`src/rtl/relu_burst_scheduler.sv`:
```
// relu_burst_scheduler
//
// Shares one pipelined element-wise activation unit among NUM_REQ vector
// producers. Whole bursts of VEC_LEN elements are granted round-robin and
// streamed into the unit one element per cycle. A tag pipeline of the same
// depth as the unit follows each element, so every result can be labelled
// with its requester ID and an end-of-vector flag when it comes out.
//
// Ports:
//   clk            single clock, all logic on the rising edge
//   rst_n          asynchronous active-low reset
//   req_valid      per-requester "element present on my lane"
//   req_data       flattened lanes, lane i = [i*DATA_WIDTH +: DATA_WIDTH]
//   req_ready      per-requester "your element was consumed this cycle"
//   act_valid_in   element valid towards the activation unit
//   act_data_in    element data towards the activation unit
//   act_valid_out  result valid from the activation unit
//   act_data_out   result data from the activation unit
//   out_valid      tagged result valid
//   out_data       tagged result data
//   out_id         requester that owns the result
//   out_last       result is the final element of its burst
//   busy           a burst is open or results are still in flight
//   tag_err        sticky: a result arrived that nothing was issued for

module relu_burst_scheduler #(
    parameter int NUM_REQ     = 4,
    parameter int DATA_WIDTH  = 32,
    parameter int VEC_LEN     = 16,
    parameter int ACT_LATENCY = 1
) (
    input  logic                          clk,
    input  logic                          rst_n,
    input  logic [NUM_REQ-1:0]            req_valid,
    input  logic [NUM_REQ*DATA_WIDTH-1:0] req_data,
    output logic [NUM_REQ-1:0]            req_ready,
    output logic                          act_valid_in,
    output logic [DATA_WIDTH-1:0]         act_data_in,
    input  logic                          act_valid_out,
    input  logic [DATA_WIDTH-1:0]         act_data_out,
    output logic                          out_valid,
    output logic [DATA_WIDTH-1:0]         out_data,
    output logic [$clog2(NUM_REQ)-1:0]    out_id,
    output logic                          out_last,
    output logic                          busy,
    output logic                          tag_err
);

    localparam int IDW = $clog2(NUM_REQ);
    localparam int CW  = $clog2(VEC_LEN);

    typedef enum logic {
        IDLE,
        BURST
    } state_t;

    state_t           state;
    state_t           next_state;
    logic [IDW-1:0]   owner;
    logic [IDW-1:0]   next_owner;
    logic [IDW-1:0]   rr_ptr;
    logic [IDW-1:0]   next_rr_ptr;
    logic [CW-1:0]    beat_cnt;
    logic [CW-1:0]    next_beat_cnt;

    logic             any_req;
    logic [IDW-1:0]   winner;
    logic [IDW:0]     cand;
    logic             fire;
    logic             last_beat;

    logic [ACT_LATENCY-1:0] tag_v;
    logic [ACT_LATENCY-1:0] tag_last;
    logic [IDW-1:0]         tag_id [ACT_LATENCY];

    // Round-robin search starting at rr_ptr. The loop walks offsets from
    // the far end back to rr_ptr so the nearest asserted requester is the
    // last one written and therefore wins. cand is one bit wider so the
    // wrap works for NUM_REQ that is not a power of two.
    always_comb begin
        any_req = 1'b0;
        winner  = '0;
        cand    = '0;
        for (int k = NUM_REQ - 1; k >= 0; k--) begin
            cand = {1'b0, rr_ptr} + (IDW+1)'(k);
            if (cand >= (IDW+1)'(NUM_REQ)) begin
                cand = cand - (IDW+1)'(NUM_REQ);
            end
            if (req_valid[cand[IDW-1:0]]) begin
                any_req = 1'b1;
                winner  = cand[IDW-1:0];
            end
        end
    end

    // Issue path and next-state logic. Only the owner's lane is ever looked
    // at during a burst; a stalled owner simply freezes the burst in place.
    always_comb begin
        fire          = (state == BURST) && req_valid[owner];
        last_beat     = (beat_cnt == CW'(VEC_LEN - 1));
        req_ready     = '0;
        if (fire) begin
            req_ready[owner] = 1'b1;
        end
        act_valid_in  = fire;
        act_data_in   = req_data[owner*DATA_WIDTH +: DATA_WIDTH];

        next_state    = state;
        next_owner    = owner;
        next_beat_cnt = beat_cnt;
        next_rr_ptr   = rr_ptr;

        case (state)
            IDLE: begin
                if (any_req) begin
                    next_owner    = winner;
                    next_beat_cnt = '0;
                    next_state    = BURST;
                end
            end
            BURST: begin
                if (fire) begin
                    if (last_beat) begin
                        // The requester just served drops to lowest priority.
                        next_rr_ptr   = (owner == IDW'(NUM_REQ - 1)) ? '0 : owner + 1'b1;
                        next_beat_cnt = '0;
                        next_state    = IDLE;
                    end else begin
                        next_beat_cnt = beat_cnt + 1'b1;
                    end
                end
            end
            default: begin
                next_state = IDLE;
            end
        endcase
    end

    // Control state registers.
    always_ff @(posedge clk or negedge rst_n) begin
        if (!rst_n) begin
            state    <= IDLE;
            owner    <= '0;
            beat_cnt <= '0;
            rr_ptr   <= '0;
        end else begin
            state    <= next_state;
            owner    <= next_owner;
            beat_cnt <= next_beat_cnt;
            rr_ptr   <= next_rr_ptr;
        end
    end

    // Tag pipeline shadowing the activation unit. Stage 0 captures what was
    // issued this cycle; the last stage lines up with act_valid_out.
    always_ff @(posedge clk or negedge rst_n) begin
        if (!rst_n) begin
            tag_v    <= '0;
            tag_last <= '0;
            for (int k = 0; k < ACT_LATENCY; k++) begin
                tag_id[k] <= '0;
            end
        end else begin
            tag_v[0]    <= fire;
            tag_id[0]   <= owner;
            tag_last[0] <= fire & last_beat;
            for (int k = 1; k < ACT_LATENCY; k++) begin
                tag_v[k]    <= tag_v[k-1];
                tag_id[k]   <= tag_id[k-1];
                tag_last[k] <= tag_last[k-1];
            end
        end
    end

    // A result with no matching tag means the unit's latency does not match
    // ACT_LATENCY or it produced a spurious output; latch it until reset.
    always_ff @(posedge clk or negedge rst_n) begin
        if (!rst_n) begin
            tag_err <= 1'b0;
        end else if (act_valid_out && !tag_v[ACT_LATENCY-1]) begin
            tag_err <= 1'b1;
        end
    end

    assign out_valid = act_valid_out;
    assign out_data  = act_data_out;
    assign out_id    = tag_id[ACT_LATENCY-1];
    assign out_last  = tag_last[ACT_LATENCY-1];
    assign busy      = (state == BURST) | (|tag_v);

endmodule

```
`config.mk`:
```
export PLATFORM = ihp-sg13g2
export DESIGN_NAME = relu_burst_scheduler
export DESIGN_NICKNAME = d
export VERILOG_FILES = /design/src/rtl/relu_burst_scheduler.sv
export SDC_FILE = /design/constraint.sdc
export NUM_CORES = 1
export LEC_CHECK = 0
export BUFFER_PORTS_ARGS = -buffer_cell sg13g2_buf_2
export CAP_MARGIN = 20
export CORE_AREA = 18 18 111 105
export CTS_BUF_LIST = sg13g2_buf_2 sg13g2_buf_4 sg13g2_buf_8
export CTS_CLUSTER_SIZE = 5
export DETAILED_ROUTE_END_ITERATION = 10
export DIE_AREA = 0 0 129 123
export PLACE_DENSITY = 0.9
export SETUP_SLACK_MARGIN = 0.2
export SLEW_MARGIN = 10
export SYNTH_ARGS = -nofsm -noshare
export SYNTH_HDL_FRONTEND = slang
export SYNTH_SLANG_ARGS = --single-unit
```
`constraint.sdc`:
```
create_clock -name clk -period 2.7 [get_ports clk]
set_input_delay 0.135 -clock clk [delete_from_list [all_inputs] [get_ports clk]]
set_output_delay 0.135 -clock clk [all_outputs]
set_load 0.03 [all_outputs]
```
==> metrics.txt, run 1 <==
CTS H-Tree Depth 1; Antenna Nets Post-Route 0; synthesized area per cell 19.7 µm²; critical path depth 4; Initial Utilization 36.2%; reg2reg path depth 4; GRT Util Overall 8.74%; Yosys warning count 1; Finished Layout Cells 295; largest net degree at the start of global routing 9; placed insts 292; FP Rows 22; largest area contributor in the netlist mux4_1; end point of the critical path act_data_in[12]; max-fanout violation count 0; synthesized area 2790 µm²; Hold/Removal Path Class input pin to flip-flop; final hold violations 0; gpl congestion 0.690; DRT iter0 DRCs 118; first-pass GRT wire length 15.0 mm; total grt overflow 0; root buffer cell buf_4; setup slack at placement 1.28 ns; vias per inst 5.63; largest cells by area after synthesis mux4_1 (45%), dfrbpq_1 (25%), buf_1 (9.6%); Max-Cap Viols 0; Worst-Margin Slew 0.396 ns; sequential element share of the synthesized area 24.6%; vias in the first global route 1858; Req. time, crit path 2.57 ns; Pleak 252 nW; CP max FO 8; drt total wl 10.7 mm; Crit path top cell by count buf_1; CTS tree built; Worst Slack Setup Final 1.09 ns; RR Startpoint owner[1]; Clock Latency Late Sink 0.17 ns; period utilization 59.5%; final core occ 54.8%; Yosys top cell area share 45.1%; CTS clk-pin slew, worst paths 0.05 ns; cts hold-fix bufs 0; crit path time final 1.61 ns; Max rail drop VDD 6.76 mV; Die ar. 15900 µm²; core area 7700 µm²; critical path endpoint category output pin; n_diodes 0; post-detail-place hpwl 9.59 mm; Critical path buffers and inverters 3; die width 129 µm; most common cell after layout, fill and taps aside buf_2; initial antenna violation count 0; worst path cell trace buf_1 > buf_1 > mux4_1 > buf_2; IO buf count 177; Clock Path Buffers 2; # Post-CTS Setup Buffers 0; Post-Syn Nets 309; FF+latch area 686 µm²; relative slew slack 84.2%; CP top delay family buffers and inverters; outcome finished clean; Crit. Startpoint owner[1]; Pwr Density 434 nW/µm²; first-pass iteration count of the detailed router 4; leading cell types in the layout, fill and taps excluded buf_2 (177), mux4_1 (33), buf_1 (15); Syn Inst Count 142; # setup viols final 0; area of the multi-input gates 1730 µm²; number of fill cells in the layout 423; Die Span Y 123 µm; fraction of layout cells with a size suffix above 1 61.0%; Yosys cell types 23; RSZ-0062 raised after global routing no; fin. max-slew vios 0; tap cells 0; drt drc 0; CP max stage cell buf_1; Critical Path AT 1.47 ns; R2R setup slack 1.56 ns; drt wl/cell 36.3 µm; slowest stage delay, CP 0.36 ns; clk_skew 0.00196 ns; DR vias 1660; critical path type flip-flop to output pin; CP startpoint kind flip-flop; Yosys reg bits 14; cts bufs inserted 3; post-CTS sizing 0; Reg-to-Reg End beat_cnt[1]; Peak Freq 0.622 GHz; Sink Count 14; Setup TNS 0 ns; Ports 242; P&R area growth vs syn 51.2%; # nets final 464
==> Yosys cell counts, drive strengths merged <==
cell type and number:
a21o 4, a21oi 2, a221oi 2, and2 2
and4 3, buf 42, dfrbpq 14, inv 8
mux2 3, mux4 33, nand2 6, nand2b 3
nand3 1, nand3b 1, nand4 2, nor2 3
nor2b 1, nor3 2, o21ai 7, or2 2
xnor2 1
==> how the worst min path moves through the flow <==
stage	slack, ns	to	startpoint	cells past startpoint
2_1_floorplan	0.22	out_id[0]	owner[0]	0
3_3_place_gp	0.25	out_id[0]	owner[0]	0
3_5_place_dp	0.25	out_id[0]	owner[0]	0
4_1_cts	0.15	tag_err	act_valid_out	2
5_1_grt	0.15	tag_err	act_valid_out	2
6_report	0.15	tag_err	act_valid_out	2
==> layer usage <==
layer,vias to the layer above,global-route usage [%],wire [µm]
Metal1,867,-,-
Metal2,737,19.9,5310
Metal3,56,15.0,5140
Metal4,0,0.399,253
Metal5,-,0,0
==> report_power, final <==
group          total (W)  switching (W)  internal [W]
clock network  0.0000818      0.0000406     0.0000410
logic            0.00130       0.000623      0.000676
registers       0.000450      0.0000539      0.000396
==> state kept, by name (all words and copies together) (netlist names) <==
name      cells
out_id        2
tag_err       1
out_last      1
rr_ptr        2
beat_cnt      4
state         1
owner         2
tag_v         1
==> worst register-to-register path: stages, from the launching register on <==
cell,delay (ns)
dfrbpq_1,0.29
mux4_1,0.34
and2_1,0.13
nor2_1,0.12
a21o_1,0.14
==> kinds of logic after synthesis <==
group / after synthesis / share of synthesized area (%)
AO/OA/AOI/OAI: 15 / 5.79
XOR/XNOR: 1 / 0.520
buffers and inverters: 50 / 13.4
flip-flops: 14 / 24.6
multiplexers: 36 / 47.0
AND/OR/NAND/NOR: 26 / 8.71
==> per-stage QoR <==
step / cell area, µm² / hold WS (ns) / total power (W)
finish: 4220 / 0.152 / 0.00183
global route: 4220 / 0.151 / 0.00192
CTS: 4220 / 0.148 / 0.00185
detailed placement: 4170 / 0.247 / 0.00176
global placement: 4170 / 0.250 / 0.00174
floorplan: 2790 / 0.216 / 0.00142
==> cell type report <==
| type | count | area share, % |
|---|---|---|
| multi-input cells | 78 | 41.0 |
| inverters | 8 | 1.03 |
| repair buffers | 192 | 40.6 |
| clock buffers | 3 | 1.03 |
| flip-flops and latches | 14 | 16.3 |
Note: power is estimated with default switching activity, not from simulation.
==> inputs of run 2 (changes only) <==
- CORE_AREA: 18 18 111 105 -> 18 18 120 113
- DIE_AREA: 0 0 129 123 -> 0 0 138 131
- PLACE_DENSITY: 0.9 -> 0.8
- clock period: 2.7 -> 1.35 ns (I/O delays scaled with it)
==> metrics.txt, run 2 (synthesis gave the netlist of run 1 again) <==
sequential share of power 23.4% (-1.2 points); outcome finished clean; NetSw 0.00145 W (+100%); Setup TNS 0 ns (unchanged); root buffer cell buf_4; cts hold-fix bufs 0 (unchanged); Clock Path Buffers 2 (unchanged); most common cell after layout, fill and taps aside buf_2; Sw Ratio 38.4% (-0.75 points); drt wl/cell 35.3 µm (-2.6%); setup slack at placement 0.277 ns (-1.00 ns); # nets final 468 (+0.86%); die width 138 µm (+7.0%); CTS H-Tree Depth 1 (unchanged); area of the multi-input gates 1730 µm² (unchanged); IO buf count 177 (unchanged); fin. max-slew vios 0 (unchanged); critical path type flip-flop to output pin; Clock Latency Late Sink 0.17 ns (about the same); crit path time final 1.10 ns; drt total wl 10.6 mm (-1.3%); post-detail-place hpwl 9.58 mm (about the same); max FFs per register 4 (unchanged); GRT Util Overall 7.63% (-1.1 points); Req. time, crit path 1.28 ns (-1.29 ns); P&R area growth vs syn 55.7%; critical path endpoint category output pin; max-fanout violation count 0 (unchanged); tap cells 0 (unchanged); Hold/Removal Path Class input pin to flip-flop; DRT iter0 DRCs 59 (-50%); Ports 242 (unchanged); Hold WS 0.0835 ns (-0.0687 ns); FF+latch area 688 µm² (+0.26%); Initial Utilization 30.2% (-6.0 points); core area 9230 µm² (+20%); Pwr Density 871 nW/µm² (+100%); relative slew slack 90.2% (+6.0 points); final hold violations 0 (unchanged); Finished Layout Cells 299 (+1.4%); CTS clk-pin slew, worst paths 0.05 ns (about the same); # setup viols final 0 (unchanged); DR vias 1688 (+1.7%); CP startpoint kind flip-flop; drt drc 0 (unchanged); number of fill cells in the layout 560 (+32%); largest net degree at the start of global routing 9 (unchanged); Worst Slack Setup Final 0.252 ns (-0.841 ns); initial antenna violation count 0 (unchanged); CTS tree built; Pleak 336 nW (+34%); Worst-Margin Slew 0.245 ns (-0.151 ns); cts bufs inserted 3 (unchanged); CP max stage cell mux4_1; RSZ-0062 raised after global routing no; vias per inst 5.65 (+0.33%); first-pass iteration count of the detailed router 4 (unchanged); Critical Path AT 1.03 ns (-0.44 ns); worst path cell trace buf_8 > buf_4 > mux4_1 > buf_2; CP max FO 8 (unchanged); Largest Register beat_cnt; Antenna Nets Post-Route 0 (unchanged); total grt overflow 0 (unchanged); slowest stage delay, CP 0.27 ns (-0.09 ns); FP Rows 24 (+9.1%); combinational fraction of design power 72.3% (+1.4 points); Int Power 0.00233 W (+110%); fraction of layout cells with a size suffix above 1 63.9% (+2.9 points); Sink Count 14 (unchanged); n_diodes 0 (unchanged); gpl congestion 0.609 (-12%); clk_skew 0.000556 ns (-0.00141 ns); Die Span Y 131 µm (+6.5%); Max-Cap Viols 0 (unchanged); Max rail drop VDD 7.45 mV (+10%); first-pass GRT wire length 15.2 mm (+1.3%); period utilization 81.3%; clock share of power 4.3% (-0.2 points); leading cell types in the layout, fill and taps excluded buf_2 (180), mux4_1 (33), dfrbpq_1 (13); placed insts 296 (+1.4%); vias in the first global route 1901 (+2.3%); Die ar. 18100 µm² (+14%); Peak Freq 0.911 GHz
run 2: cell count changes in the layout (fill, tap and decap cells not counted), sizes merged:
cell  delta
buf      +4
run 2: area by class of cell:
class	instances	area share [%]
clock buffer	3	1.00
inverter	8	1.00
multi-input combinational	78	39.8
sequential	14	15.8
timing repair buffer	196	42.3
run 2: final timing paths:
check	start	end	slack (ns)	cells after the start
max	owner[1]	act_data_in[31]	0.25	4
min	act_valid_out	tag_err	0.08	2
max reg2reg	owner[1]	beat_cnt[1]	0.37	4
min reg2reg	tag_err	tag_err	0.29	1
max in group asynchronous	rst_n	out_id[1]	0.94	2
min in group asynchronous	rst_n	tag_err	0.13	1
run 2: critical path, delay by kind of cell, from the launching register on:
family | cells | cell delay (ns)
DFF | 1 | 0.21
buffers and inverters | 3 | 0.38
muxes | 1 | 0.27
run 2: timing repair:
item / in CTS / in global routing
gates resized for setup: 6 / 7
setup buffers: 0 / 0
hold endpoints to repair: 0 / 0
setup endpoints to repair: 28 / 23
pin swaps: 0 / 0
run 2: metal layers:
metal,wire length [µm],up-vias,GRT usage [%]
Metal5,0,-,0
Metal4,285,0,0.565
Metal3,4670,42,11.8
Metal2,5620,769,19.2
Metal1,-,877,-
run 2: metrics by stage:
step / total power [W] / utilization, % / cell area, µm²
floorplan: 0.00284 / - / 2790
global placement: 0.00352 / 45.8 / 4230
detailed placement: 0.00357 / 45.8 / 4230
CTS: 0.00377 / 46.6 / 4300
global route: 0.00399 / 47.1 / 4350
finish: 0.00379 / 47.1 / 4350
run 2: power groups by stage:
stage	clock network, W	logic (W)	registers [W]
2_1_floorplan	0	0.00196	0.000887
3_3_place_gp	0	0.00263	0.000885
3_5_place_dp	0	0.00269	0.000889
4_1_cts	0.000167	0.00271	0.000888
5_1_grt	0.000183	0.00290	0.000901
6_report	0.000162	0.00274	0.000885
